[config.mk]
export PLATFORM = asap7
export DESIGN_NAME = duft_ap_ctrl_hs_burst_flat
export DESIGN_NICKNAME = d
export VERILOG_FILES = /design/src/rtl/duft_ap_ctrl_hs_burst_if.sv /design/src/rtl/duft_ap_ctrl_hs_burst.sv /design/src/flat_wrapper.sv
export SDC_FILE = /design/constraint.sdc
export NUM_CORES = 1
export LEC_CHECK = 0
export BUFFER_PORTS_ARGS = -buffer_cell BUFx2_ASAP7_75t_R
export CAP_MARGIN = 0
export CORE_ASPECT_RATIO = 0.6
export CORE_MARGIN = 3
export CORE_UTILIZATION = 55
export CORNER = TC
export CTS_BUF_LIST = BUFx4_ASAP7_75t_R BUFx8_ASAP7_75t_R
export DETAILED_ROUTE_END_ITERATION = 8
export PLACE_DENSITY_LB_ADDON = 0.1
export SYNTH_ARGS = -nofsm -noshare
export SYNTH_HDL_FRONTEND = slang
export SYNTH_SLANG_ARGS = --single-unit
[constraint.sdc]
# times in ps, capacitances in fF
create_clock -name clk -period 830 [get_ports clk]
set_input_delay 166 -clock clk [delete_from_list [all_inputs] [get_ports clk]]
set_output_delay 166 -clock clk [all_outputs]
set_load 5 [all_outputs]
[src/rtl/duft_ap_ctrl_hs_burst_if.sv]
// Host and core signal bundle for duft_ap_ctrl_hs_burst.
// The slave modport is the wrapper's view and the master modport is the environment's view.
interface duft_ap_ctrl_hs_burst_if #(
    parameter int ADDR_W = 32,
    parameter int DATA_W = 32,
    parameter int LEN_W  = 8
);
    logic              ap_start;
    logic              rd_wr;
    logic [ADDR_W-1:0] addr;
    logic [LEN_W-1:0]  burst_len;
    logic [DATA_W-1:0] wr_data;
    logic              wr_valid;
    logic              wr_ready;
    logic [DATA_W-1:0] rd_data;
    logic              rd_valid;
    logic              rd_ready;
    logic              ap_idle;
    logic              ap_ready;
    logic              ap_done;
    logic [LEN_W:0]    ap_return;
    logic              ap_err;
    logic [ADDR_W-1:0] core_rd_addr;
    logic [ADDR_W-1:0] core_wr_addr;
    logic [DATA_W-1:0] core_rd_msg;
    logic [DATA_W-1:0] core_wr_msg;

    modport slave (
        input  ap_start, rd_wr, addr, burst_len, wr_data, wr_valid, rd_ready, core_rd_msg,
        output wr_ready, rd_data, rd_valid, ap_idle, ap_ready, ap_done, ap_return, ap_err,
               core_rd_addr, core_wr_addr, core_wr_msg
    );

    modport master (
        output ap_start, rd_wr, addr, burst_len, wr_data, wr_valid, rd_ready, core_rd_msg,
        input  wr_ready, rd_data, rd_valid, ap_idle, ap_ready, ap_done, ap_return, ap_err,
               core_rd_addr, core_wr_addr, core_wr_msg
    );
endinterface

[src/rtl/duft_ap_ctrl_hs_burst.sv]
// Burst ap_ctrl_hs wrapper in front of the DUFT core address/message port pair.
// Defining DUFT_HS_TIMEOUT_EN adds a stall timeout that ends a stuck burst with an error.
module duft_ap_ctrl_hs_burst #(
    parameter int ADDR_W      = 32,
    parameter int DATA_W      = 32,
    parameter int LEN_W       = 8,
    parameter int ADDR_INC    = 1,
    parameter int TIMEOUT_CYC = 1024
) (
    input  logic                   clk,
    input  logic                   ap_rst_n,
    duft_ap_ctrl_hs_burst_if.slave bus
);
    typedef enum logic [2:0] {
        RST, IDLE, RD_ISSUE, RD_PUSH, WR_WAIT, WR_ISSUE, DONE
    } state_t;

    localparam logic [ADDR_W-1:0] SENTINEL = '1;
    localparam logic [ADDR_W-1:0] INC      = ADDR_W'(ADDR_INC);

    state_t            state_reg;
    logic [ADDR_W-1:0] cur_addr_reg;
    logic [LEN_W-1:0]  len_reg;
    logic [LEN_W:0]    idx_reg;
    logic              err_reg;
    logic              wr_ready_reg;
    logic              rd_valid_reg;
    logic              ap_done_reg;
    logic              ap_err_reg;
    logic [LEN_W:0]    ap_return_reg;
    logic [DATA_W-1:0] rd_data_reg;
    logic [DATA_W-1:0] core_wr_msg_reg;
    logic [ADDR_W-1:0] core_rd_addr_reg;
    logic [ADDR_W-1:0] core_wr_addr_reg;

    logic              cur_sentinel;
    logic              last_beat;
    logic [ADDR_W-1:0] next_addr;
    logic [LEN_W:0]    idx_inc;
    logic              stall_expire;

    assign cur_sentinel = (cur_addr_reg == SENTINEL);
    assign last_beat    = (idx_reg == {1'b0, len_reg});
    assign next_addr    = cur_addr_reg + INC;
    assign idx_inc      = idx_reg + (LEN_W+1)'(1);

`ifdef DUFT_HS_TIMEOUT_EN
    localparam logic [31:0] STALL_LAST = 32'(TIMEOUT_CYC - 1);
    logic [31:0] stall_reg;

    // Counts consecutive cycles a wait state goes without its handshake.
    always_ff @(posedge clk or negedge ap_rst_n) begin
        if (!ap_rst_n) begin
            stall_reg <= '0;
        end else if ((state_reg == RD_PUSH && !bus.rd_ready) ||
                     (state_reg == WR_WAIT && !bus.wr_valid)) begin
            stall_reg <= stall_reg + 32'd1;
        end else begin
            stall_reg <= '0;
        end
    end

    assign stall_expire = (stall_reg == STALL_LAST);
`else
    // Without the counter the limit is inert; only a nonsensical negative limit would differ.
    assign stall_expire = (TIMEOUT_CYC < 0);
`endif

    // A sentinel beat needs no special address path: the computed address already
    // equals the idle all-ones value, so driving it looks exactly like no access.
    always_ff @(posedge clk or negedge ap_rst_n) begin
        if (!ap_rst_n) begin
            state_reg        <= RST;
            cur_addr_reg     <= '0;
            len_reg          <= '0;
            idx_reg          <= '0;
            err_reg          <= 1'b0;
            wr_ready_reg     <= 1'b0;
            rd_valid_reg     <= 1'b0;
            ap_done_reg      <= 1'b0;
            ap_err_reg       <= 1'b0;
            ap_return_reg    <= '0;
            rd_data_reg      <= '0;
            core_wr_msg_reg  <= '0;
            core_rd_addr_reg <= SENTINEL;
            core_wr_addr_reg <= SENTINEL;
        end else begin
            ap_done_reg <= 1'b0;
            case (state_reg)
                RST: state_reg <= IDLE;

                IDLE: begin
                    if (bus.ap_start) begin
                        cur_addr_reg  <= bus.addr;
                        len_reg       <= bus.burst_len;
                        idx_reg       <= '0;
                        err_reg       <= 1'b0;
                        ap_return_reg <= '0;
                        ap_err_reg    <= 1'b0;
                        if (bus.rd_wr) begin
                            state_reg        <= RD_ISSUE;
                            core_rd_addr_reg <= bus.addr;
                        end else begin
                            state_reg    <= WR_WAIT;
                            wr_ready_reg <= 1'b1;
                        end
                    end
                end

                RD_ISSUE: begin
                    rd_data_reg      <= cur_sentinel ? '0 : bus.core_rd_msg;
                    err_reg          <= err_reg | cur_sentinel;
                    core_rd_addr_reg <= SENTINEL;
                    rd_valid_reg     <= 1'b1;
                    state_reg        <= RD_PUSH;
                end

                RD_PUSH: begin
                    if (bus.rd_ready) begin
                        rd_valid_reg <= 1'b0;
                        idx_reg      <= idx_inc;
                        cur_addr_reg <= next_addr;
                        if (last_beat) begin
                            state_reg     <= DONE;
                            ap_done_reg   <= 1'b1;
                            ap_return_reg <= idx_inc;
                            ap_err_reg    <= err_reg;
                        end else begin
                            state_reg        <= RD_ISSUE;
                            core_rd_addr_reg <= next_addr;
                        end
                    end else if (stall_expire) begin
                        rd_valid_reg  <= 1'b0;
                        state_reg     <= DONE;
                        ap_done_reg   <= 1'b1;
                        ap_return_reg <= idx_reg;
                        ap_err_reg    <= 1'b1;
                    end
                end

                WR_WAIT: begin
                    if (bus.wr_valid) begin
                        wr_ready_reg     <= 1'b0;
                        core_wr_addr_reg <= cur_addr_reg;
                        core_wr_msg_reg  <= cur_sentinel ? '0 : bus.wr_data;
                        err_reg          <= err_reg | cur_sentinel;
                        state_reg        <= WR_ISSUE;
                    end else if (stall_expire) begin
                        wr_ready_reg  <= 1'b0;
                        state_reg     <= DONE;
                        ap_done_reg   <= 1'b1;
                        ap_return_reg <= idx_reg;
                        ap_err_reg    <= 1'b1;
                    end
                end

                WR_ISSUE: begin
                    core_wr_addr_reg <= SENTINEL;
                    core_wr_msg_reg  <= '0;
                    idx_reg          <= idx_inc;
                    cur_addr_reg     <= next_addr;
                    if (last_beat) begin
                        state_reg     <= DONE;
                        ap_done_reg   <= 1'b1;
                        ap_return_reg <= idx_inc;
                        ap_err_reg    <= err_reg;
                    end else begin
                        state_reg    <= WR_WAIT;
                        wr_ready_reg <= 1'b1;
                    end
                end

                DONE:    state_reg <= IDLE;
                default: state_reg <= IDLE;
            endcase
        end
    end

    assign bus.ap_idle      = (state_reg == IDLE) && !bus.ap_start;
    assign bus.ap_done      = ap_done_reg;
    assign bus.ap_ready     = ap_done_reg;
    assign bus.ap_return    = ap_return_reg;
    assign bus.ap_err       = ap_err_reg;
    assign bus.wr_ready     = wr_ready_reg;
    assign bus.rd_valid     = rd_valid_reg;
    assign bus.rd_data      = rd_data_reg;
    assign bus.core_rd_addr = core_rd_addr_reg;
    assign bus.core_wr_addr = core_wr_addr_reg;
    assign bus.core_wr_msg  = core_wr_msg_reg;
endmodule
[src/flat_wrapper.sv]
// flat-port wrapper written by rule: the top's interface ports become plain ports
module duft_ap_ctrl_hs_burst_flat 
#(
    parameter int ADDR_W      = 32,
    parameter int DATA_W      = 32,
    parameter int LEN_W       = 8,
    parameter int ADDR_INC    = 1,
    parameter int TIMEOUT_CYC = 1024
)
  (clk, ap_rst_n, bus_ap_start, bus_rd_wr, bus_addr, bus_burst_len, bus_wr_data, bus_wr_valid, bus_rd_ready, bus_core_rd_msg, bus_wr_ready, bus_rd_data, bus_rd_valid, bus_ap_idle, bus_ap_ready, bus_ap_done, bus_ap_return, bus_ap_err, bus_core_rd_addr, bus_core_wr_addr, bus_core_wr_msg);
  duft_ap_ctrl_hs_burst_if #(.ADDR_W(ADDR_W), .DATA_W(DATA_W), .LEN_W(LEN_W)) bus_i ();
  input  logic clk;
  input  logic ap_rst_n;
  input wire logic [$bits(bus_i.ap_start)-1:0] bus_ap_start;
  input wire logic [$bits(bus_i.rd_wr)-1:0] bus_rd_wr;
  input wire logic [$bits(bus_i.addr)-1:0] bus_addr;
  input wire logic [$bits(bus_i.burst_len)-1:0] bus_burst_len;
  input wire logic [$bits(bus_i.wr_data)-1:0] bus_wr_data;
  input wire logic [$bits(bus_i.wr_valid)-1:0] bus_wr_valid;
  input wire logic [$bits(bus_i.rd_ready)-1:0] bus_rd_ready;
  input wire logic [$bits(bus_i.core_rd_msg)-1:0] bus_core_rd_msg;
  output wire logic [$bits(bus_i.wr_ready)-1:0] bus_wr_ready;
  output wire logic [$bits(bus_i.rd_data)-1:0] bus_rd_data;
  output wire logic [$bits(bus_i.rd_valid)-1:0] bus_rd_valid;
  output wire logic [$bits(bus_i.ap_idle)-1:0] bus_ap_idle;
  output wire logic [$bits(bus_i.ap_ready)-1:0] bus_ap_ready;
  output wire logic [$bits(bus_i.ap_done)-1:0] bus_ap_done;
  output wire logic [$bits(bus_i.ap_return)-1:0] bus_ap_return;
  output wire logic [$bits(bus_i.ap_err)-1:0] bus_ap_err;
  output wire logic [$bits(bus_i.core_rd_addr)-1:0] bus_core_rd_addr;
  output wire logic [$bits(bus_i.core_wr_addr)-1:0] bus_core_wr_addr;
  output wire logic [$bits(bus_i.core_wr_msg)-1:0] bus_core_wr_msg;
  assign bus_i.ap_start = bus_ap_start;
  assign bus_i.rd_wr = bus_rd_wr;
  assign bus_i.addr = bus_addr;
  assign bus_i.burst_len = bus_burst_len;
  assign bus_i.wr_data = bus_wr_data;
  assign bus_i.wr_valid = bus_wr_valid;
  assign bus_i.rd_ready = bus_rd_ready;
  assign bus_i.core_rd_msg = bus_core_rd_msg;
  assign bus_wr_ready = bus_i.wr_ready;
  assign bus_rd_data = bus_i.rd_data;
  assign bus_rd_valid = bus_i.rd_valid;
  assign bus_ap_idle = bus_i.ap_idle;
  assign bus_ap_ready = bus_i.ap_ready;
  assign bus_ap_done = bus_i.ap_done;
  assign bus_ap_return = bus_i.ap_return;
  assign bus_ap_err = bus_i.ap_err;
  assign bus_core_rd_addr = bus_i.core_rd_addr;
  assign bus_core_wr_addr = bus_i.core_wr_addr;
  assign bus_core_wr_msg = bus_i.core_wr_msg;
  duft_ap_ctrl_hs_burst #(.ADDR_W(ADDR_W), .DATA_W(DATA_W), .LEN_W(LEN_W), .ADDR_INC(ADDR_INC), .TIMEOUT_CYC(TIMEOUT_CYC)) u_core (.clk(clk), .ap_rst_n(ap_rst_n), .bus(bus_i));
endmodule
==> results of run 1 <==
[synth_stat cells]
master	count
BUFx6f	3
OR2x2	7
AOI22x1	37
AO21x1	65
OR4x2	1
OA21x2	55
NAND2x1	38
AND3x1	16
OA222x2	2
AO22x1	14
XOR2x2	14
AND3x2	1
AO221x1	4
AOI211x1	1
OAI22x1	7
OAI21x1	25
TIEHIx1	1
OR4x1	21
DFFASRHQNx1	194
NOR2x1	32
AND4x1	2
NOR3x1	2
OR3x1	26
AO32x1	44
AO22x2	30
AND2x2	13
XNOR2x2	11
BUFx4f	2
OA211x2	11
OA22x2	11
INVx1	175
OR5x1	2
BUFx2	77
AOI21x1	16
[power by group through the flow]
stage               combinational, mW  sequential (mW)  clock, mW
floorplan                       0.600            0.503          0
global placement                0.710            0.551          0
detailed placement              0.715            0.554          0
CTS                             0.717            0.547      0.180
global route                    0.747            0.556      0.188
finish                          0.713            0.549      0.179
[area by class of cell]
type / count / area [µm²] / area share [%]
flip-flops and latches: 194 / 73.54 / 42.63
clock inverters: 13 / 1.254 / 0.7268
multi-input cells: 508 / 56.53 / 32.77
inverters: 175 / 7.655 / 4.437
clock buffers: 19 / 3.106 / 1.800
well taps: 90 / 2.624 / 1.521
tie cells: 194 / 8.486 / 4.919
repair buffers: 260 / 19.32 / 11.20
[metrics by stage]
| stage | std cells | total power [mW] | util [%] | hold slack [ps] | instance area, µm² |
|---|---|---|---|---|---|
| 2_1_floorplan | 1153 | 1.104 | - | 55.11 | 152.5 |
| 3_3_place_gp | 1421 | 1.262 | 66.40 | 56.60 | 168.2 |
| 3_5_place_dp | 1421 | 1.269 | 66.40 | 57.57 | 168.2 |
| 4_1_cts | 1453 | 1.444 | 68.12 | 56.99 | 172.5 |
| 5_1_grt | 1453 | 1.490 | 68.12 | 57.88 | 172.5 |
| 6_report | 1453 | 1.441 | 68.12 | 56.53 | 172.5 |
[critical path, cell delays in order, from the launching register on]
cell         delay (ps)
DFFASRHQNx1          94
OR4x1                82
OR3x1                86
OR4x1                65
OR4x2                84
AND3x2               78
AO22x2               48
[cell usage in the layout (no fill, tap or decap), types with 21 or more instances in the layout]
cell type    count
BUFx2          251
DFFASRHQNx1    194
TIEHIx1        194
INVx1          175
AO21x1          64
OA21x2          55
AO32x1          44
NAND2x1         38
AOI22x1         37
NOR2x1          32
AO22x2          30
OR3x1           26
OAI21x1         25
OR4x1           21
[metal layers]
| metal | up-vias | GRT usage, % | routed length, µm |
|---|---|---|---|
| M4 | 224 | 4.808 | 680 |
| M6 | 2 | 0 | 0 |
| M1 | 3853 | - | - |
| M3 | 1071 | 14.76 | 1579 |
| M2 | 5931 | 22.72 | 1418 |
| M7 | - | 0 | 0 |
| M5 | 2 | 5.100 | 368 |
[final timing paths]
kind | start | endpoint | slack, ps | cells after the start
min in group asynchronous | ap_rst_n | u_core.bus.rd_data[8] | 73 | 1
setup reg to reg | u_core.cur_addr_reg[0] | u_core.bus.rd_data[30] | 267 | 6
max in group asynchronous | ap_rst_n | u_core.bus.core_rd_addr[28] | 542 | 2
hold reg to reg | u_core.bus.core_wr_addr[21] | u_core.bus.core_wr_addr[21] | 57 | 1
hold / removal | u_core.bus.core_wr_addr[21] | u_core.bus.core_wr_addr[21] | 57 | 1
setup / recovery | u_core.cur_addr_reg[0] | u_core.bus.rd_data[30] | 267 | 6
[kinds of logic after synthesis]
| kind of cell | synth area share [%] |
|---|---|
| compound gates | 26.27 |
| buf+inv | 9.677 |
| flops | 51.06 |
| simple gates | 10.18 |
| xor+xnor | 2.784 |
| other cells | 0.03037 |
==> impl_metrics.ini, run 1 <==
[run_status]
outcome = finished, final reports clean

[floorplanning]
die_y_um = 18.54
core-area_um2 = 253.3
fp.dieW_um = 26.89
dieArea_um2 = 498.4
rows = 45
pin_count = 253
initial_utilization_pct = 56.87

[route]
final_antenna_net_count = 0
via_count = 11083
routed_via_density = 7.628
wl_per_cell_um = 2.785
drc = 0
dr.pass1.iters = 4
wirelength_um = 4047
drtIter0Drc = 527

[power]
internal_power_mw = 0.7975
seq_power_share_pct = 38.1
pwr-share-comb_pct = 49.5
p_sw_mw = 0.6435
p_leak_nw = 113.8
p_sw_share_pct = 44.65
powerDensity_mw_per_mm2 = 8353
power_frac_clock_pct = 12.4
ir_drop_mv = 3.142

[setup_path]
cp_data_required_time_ps = 905
end_kind = flip-flop
cp_data_arrival_time_ps = 638
critical_path.max_fanout = 36
start_kind = flip-flop
crit_type = flip-flop to flip-flop

[layout]
syn2layout_area_growth_pct = 19.77
drive_gt1_share_pct = 32.94
nNetsFinal = 1460
n_fill_cell = 1381
diodes = 0

[clock_tree]
postCtsSetupRepairBufs = 0
htreeDepth = 4
clkLatencyLatePin_ps = 84
root_buffer = BUFx4
clk_pin_slew_ps = 20
cts_hold_buf = 0
cts_tree = done
cts_buffer_depth = 2
clock-sinks = 194
cts_buffers = 17
cts_resized = 0

[timing]
final_hold_viol_count = 0
rsz0062_at_grt = no
fmaxAchievable_ghz = 1.777
finalSetupTns_ps = 0
skew_ps = 6.468
finalCriticalPeriod_ps = 562.8
period_share_pct = 67.81
maxSlewHeadroom_pct = 22.42
max_slew.worst_pin.slew_ps = 248.3
slew_violations = 0
finalSetupViolations = 0
layout_setup_ws_ps = 267.2

[yosys]
synth_top_cell_area_share_pct = 51.06
synthTopCellsByArea = DFFASRHQNx1 (51%), INVx1 (5.3%), AO21x1 (3.9%)
synth_area_um2 = 144.0
synth_seq_cells = 194
yosys_warnings = 1
synth_cells = 960
avgSynthCellArea_um2 = 0.1500
ys_types = 34
seq_area_frac_synth_pct = 51.06
yosys.area.top_type = DFFASRHQNx1

[placed_design]
io_buffers = 252
dp_hpwl_um = 3135
globalplace.congestion = 0.5841
dp_slack_ps = 278.7

[worst_hold_path]
worstHoldPathType = flip-flop to flip-flop

[global_route]
grt_max_degree = 72
grt-ovfl-total = 0
grt_pass1_wl_um = 5859
grtUsageTotal_pct = 9.496
grt_pass1_vias = 9434

[job]
cap_viol_max_count = 0
(Power assumes the default switching activity.)
==> run 2, diff against run 1 <==
--- a/config.mk
+++ b/config.mk
@@ -9,7 +9,7 @@
 export CAP_MARGIN = 0
 export CORE_ASPECT_RATIO = 0.6
 export CORE_MARGIN = 3
-export CORE_UTILIZATION = 55
+export CORE_UTILIZATION = 51
 export CORNER = TC
 export CTS_BUF_LIST = BUFx4_ASAP7_75t_R BUFx8_ASAP7_75t_R
 export DETAILED_ROUTE_END_ITERATION = 8
==> constraint.sdc (replaced) <==
# times in ps, capacitances in fF
create_clock -name clk -period 480 [get_ports clk]
set_input_delay 96 -clock clk [delete_from_list [all_inputs] [get_ports clk]]
set_output_delay 96 -clock clk [all_outputs]
set_load 5 [all_outputs]
==> impl_metrics.ini, run 2 (synthesis results as in run 1) <==
[power]
ir_drop_mv = 7.120
p_leak_nw = 117.9
powerDensity_mw_per_mm2 = 14490

[clock_tree]
cts_buffer_depth = 2
cts_hold_buf = 0
clock-sinks = 194
cts_tree = done
clkLatencyLatePin_ps = 68
root_buffer = BUFx8
cts_resized = 0
postCtsSetupRepairBufs = 0
clk_pin_slew_ps = 21
cts_buffers = 17
htreeDepth = 4

[setup_path]
reg2reg_slack_ps = 70
cpMostUsedCell = OA21x2
cp_data_required_time_ps = 528
end_kind = flip-flop
slowest_delay_ps = 95
start_kind = flip-flop
path_cells = INVx1 -> OR3x1 -> BUFx3 -> OA21x2 -> BUFx6f -> OA21x2 -> AO21x1
crit_type = flip-flop to flip-flop
critical_path.max_fanout = 65
cp_data_arrival_time_ps = 458
crit_slowest_cell = DFFASRHQNx1

[floorplanning]
initial_utilization_pct = 52.42
fp.dieW_um = 27.70
pin_count = 253
die_y_um = 19.02
rows = 47
dieArea_um2 = 526.7
core-area_um2 = 274.8

[timing]
period_share_pct = 85.33
finalSetupTns_ps = 0
max_slew.worst_pin.slew_ps = 243.8
rsz0062_at_grt = no
holdWs_ps = 24.14
layout_setup_ws_ps = 70.43
fmaxAchievable_ghz = 2.442
finalSetupViolations = 0
skew_ps = 5.952
slew_violations = 0
finalCriticalPeriod_ps = 409.6
maxSlewHeadroom_pct = 23.81
final_hold_viol_count = 0

[route]
drc = 0
routed_via_density = 7.568
wl_per_cell_um = 2.795
wirelength_um = 4126
via_count = 11171
final_antenna_net_count = 0
dr.pass1.iters = 4
drtIter0Drc = 386

[global_route]
grtUsageTotal_pct = 9.198
grt_pass1_vias = 9522
grt_max_degree = 82
grt_pass1_wl_um = 6025
grt-ovfl-total = 0

[job]
cap_viol_max_count = 0

[placed_design]
io_buffers = 252
dp_slack_ps = 86.28
dp_hpwl_um = 3201
globalplace.congestion = 0.5881

[layout]
final_common_cell = BUFx2
layout_common_cells = BUFx2 (251), DFFASRHQNx1 (194), TIEHIx1 (194), INVx1 (175), AO21x1 (64)
nNetsFinal = 1479
syn2layout_area_growth_pct = 21.66
diodes = 0
drive_gt1_share_pct = 33.86
finish.utilization_pct = 63.77

[run_status]
outcome = finished, final reports clean

[worst_hold_path]
worstHoldPathType = input port to async pin
-- run 2: area by class of cell --
| class | instances | area (µm²) |
|---|---|---|
| clock buffers | 19 | 3.251 |
| clock inverters | 13 | 1.473 |
| fillers | 1494 | 99.55 |
| inverters | 175 | 7.655 |
| multi-input cells | 508 | 56.53 |
| flip-flops and latches | 194 | 73.54 |
| well taps | 94 | 2.741 |
| tie cells | 194 | 8.486 |
| repair buffers | 279 | 21.56 |
-- run 2: critical path: cells and delay by family, from the launching register on --
family / cells / cell delay (ps)
buffers and inverters: 3 / 123
AOI/OAI and AO/OA: 3 / 98
DFF: 1 / 95
and+or+nand+nor: 1 / 24
-- run 2: final timing paths --
path                                        startpoint                     endpoint  cells after the start
setup / recovery                   u_core.state_reg[2]  u_core.bus.core_rd_addr[22]                      7
hold / removal                                ap_rst_n      u_core.cur_addr_reg[28]                      1
min in group clk                    bus_core_rd_msg[5]        u_core.bus.rd_data[5]                      2
max in group asynchronous                     ap_rst_n  u_core.bus.core_wr_addr[30]                      3
setup reg to reg                   u_core.state_reg[2]  u_core.bus.core_rd_addr[22]                      7
hold reg to reg            u_core.bus.core_wr_addr[22]  u_core.bus.core_wr_addr[22]                      1
-- run 2: power by group --
| part | internal [mW] | switching (mW) |
|---|---|---|
| combinational | 0.521 | 0.767 |
| sequential | 0.743 | 0.180 |
| clock | 0.146 | 0.184 |
-- run 2: routing by layer --
| layer | routed length (µm) | GRT usage [%] | vias up | part of all wire [%] |
|---|---|---|---|---|
| M1 | - | - | 3891 | - |
| M2 | 1489 | 22.23 | 6008 | 36 |
| M3 | 1622 | 14.17 | 1039 | 39 |
| M4 | 636 | 4.374 | 231 | 15 |
| M5 | 377 | 5.231 | 2 | 9.1 |
| M6 | 0 | 0 | 0 | 0 |
| M7 | 0 | 0 | - | 0 |
-- run 2: metrics by stage --
stage | cells | cell area, µm² | total power [mW]
global route | 1476 | 175.2 | 2.625
detailed placement | 1443 | 170.1 | 2.221
CTS | 1475 | 174.8 | 2.544
global placement | 1443 | 170.1 | 2.209
floorplan | 1153 | 152.5 | 1.908
finish | 1476 | 175.2 | 2.540
==> run 3, diff against run 2 <==
--- a/config.mk
+++ b/config.mk
@@ -7,7 +7,7 @@
 export LEC_CHECK = 0
 export BUFFER_PORTS_ARGS = -buffer_cell BUFx2_ASAP7_75t_R
 export CAP_MARGIN = 0
-export CORE_ASPECT_RATIO = 0.6
+export CORE_ASPECT_RATIO = 0.7
 export CORE_MARGIN = 3
 export CORE_UTILIZATION = 51
 export CORNER = TC
==> impl_metrics.ini, run 3 (synthesis results as in run 1) <==
[global_route]
grt_pass1_vias = 9603
grtUsageTotal_pct = 8.811
grt_pass1_wl_um = 5806
grt-ovfl-total = 0
grt_max_degree = 80

[setup_path]
critical_path.max_fanout = 32
path_cells = OR4x1 -> OR3x1 -> OR4x1 -> OR4x2 -> AND3x2 -> AO22x2
cpMostUsedCell = OR4x1
end_kind = flip-flop
cp_data_arrival_time_ps = 490
crit_slowest_cell = DFFASRHQNx1
slowest_delay_ps = 92
start_kind = flip-flop
crit_type = flip-flop to flip-flop
cp_data_required_time_ps = 556
r2r_cells = 6
reg2reg_slack_ps = 66

[job]
cap_viol_max_count = 0

[clock_tree]
cts_buffer_depth = 2
clk_pin_slew_ps = 21
postCtsSetupRepairBufs = 0
cts_tree = done
cts_hold_buf = 0
cts_resized = 0
cts_buffers = 17
clkLatencyLatePin_ps = 83
htreeDepth = 4
clock-sinks = 194
root_buffer = BUFx4

[power]
finalPower_mw = 2.504
powerDensity_mw_per_mm2 = 14290
p_leak_nw = 117.7
ir_drop_mv = 5.109

[floorplanning]
die_y_um = 20.06
pin_count = 253
fp.dieW_um = 26.09
initial_utilization_pct = 52.21
core-area_um2 = 275.9
dieArea_um2 = 523.3
rows = 51

[placed_design]
globalplace.congestion = 0.5572
dp_hpwl_um = 2964
placed_cells = 1453
io_buffers = 252
dp_slack_ps = 77.34

[route]
wl_per_cell_um = 2.651
drtIter0Drc = 360
wl_m3_um = 1728
dr_wl_m4_um = 515
wl_m2_um = 1374
dr.pass1.iters = 4
wirelength_um = 3937
routed_via_density = 7.348
drc = 0
final_antenna_net_count = 0
via_count = 10912

[layout]
layout_common_cells = BUFx2 (251), DFFASRHQNx1 (194), TIEHIx1 (194), INVx1 (175), AO21x1 (63)
final_common_cell = BUFx2
diodes = 0
nNetsFinal = 1480
syn2layout_area_growth_pct = 21.64
finish.utilization_pct = 63.51
fin_cells = 1485
drive_gt1_share_pct = 33.98

[timing]
max_slew.worst_pin.slew_ps = 278.6
finalSetupViolations = 0
layout_setup_ws_ps = 65.76
period_share_pct = 86.30
rsz0062_at_grt = no
finalCriticalPeriod_ps = 414.2
skew_ps = 5.655
fmaxAchievable_ghz = 2.414
final_hold_viol_count = 0
finalSetupTns_ps = 0
slew_violations = 0
maxSlewHeadroom_pct = 12.94

[worst_hold_path]
worstHoldPathType = input port to async pin

[run_status]
outcome = finished, final reports clean
==> run 3: cell count changes in the layout (fill, tap and decap cells not counted) <==
cell,before,now
AO21x1,64,63
AO21x2,1,2
BUFx24,1,0
BUFx3,20,23
BUFx6f,6,5
BUFx8,18,17
CKINVDCx5p33,1,2
INVx3,0,4
INVx4,5,3
INVx5,3,2
INVx6,3,2
==> run 3: report_power, final <==
part	internal (mW)	switching [mW]
combinational	0.513	0.736
sequential	0.743	0.189
clock	0.138	0.185
==> run 3: final timing paths <==
path                                             start                     endpoint
max                             u_core.cur_addr_reg[4]       u_core.bus.rd_data[15]
min                                           ap_rst_n   u_core.bus.core_wr_msg[20]
max reg2reg                     u_core.cur_addr_reg[4]       u_core.bus.rd_data[15]
min reg2reg                u_core.bus.core_wr_addr[13]  u_core.bus.core_wr_addr[13]
max in group asynchronous                     ap_rst_n  u_core.bus.core_rd_addr[19]
min in group clk                   bus_core_rd_msg[19]       u_core.bus.rd_data[19]
==> run 3: metrics by stage <==
stage / cell area (µm²) / hold WS (ps)
floorplan: 152.5 / 55.11
global placement: 170.4 / 56.85
detailed placement: 170.4 / 57.01
CTS: 175.2 / 19.58
global route: 175.2 / 0.7580
finish: 175.2 / 1.210
==> run 3: layout make-up <==
class,instances,area [µm²]
Inverter,175,7.655
Fill cell,1513,100.7
Tie cell,194,8.486
Tap cell,102,2.974
Sequential cell,194,73.54
Multi-Input combinational cell,508,56.54
Timing Repair Buffer,280,21.24
Clock buffer,18,3.076
Clock inverter,14,1.691
==> run 3: critical path, delay by kind of cell, from the launching register on <==
kind	cells	cell delay, ps
AO/OA/AOI/OAI	1	47
AND/OR/NAND/NOR	5	257
flip-flops	1	92
==> run 3: per-layer routing <==
layer / up-vias / part of all wire, % / global-route usage (%)
M6: 0 / 0 / 0
M4: 228 / 13 / 3.928
M3: 834 / 44 / 15.87
M1: 3893 / - / -
M2: 5955 / 35 / 19.46
M5: 2 / 8.1 / 4.311
M7: - / 0 / 0
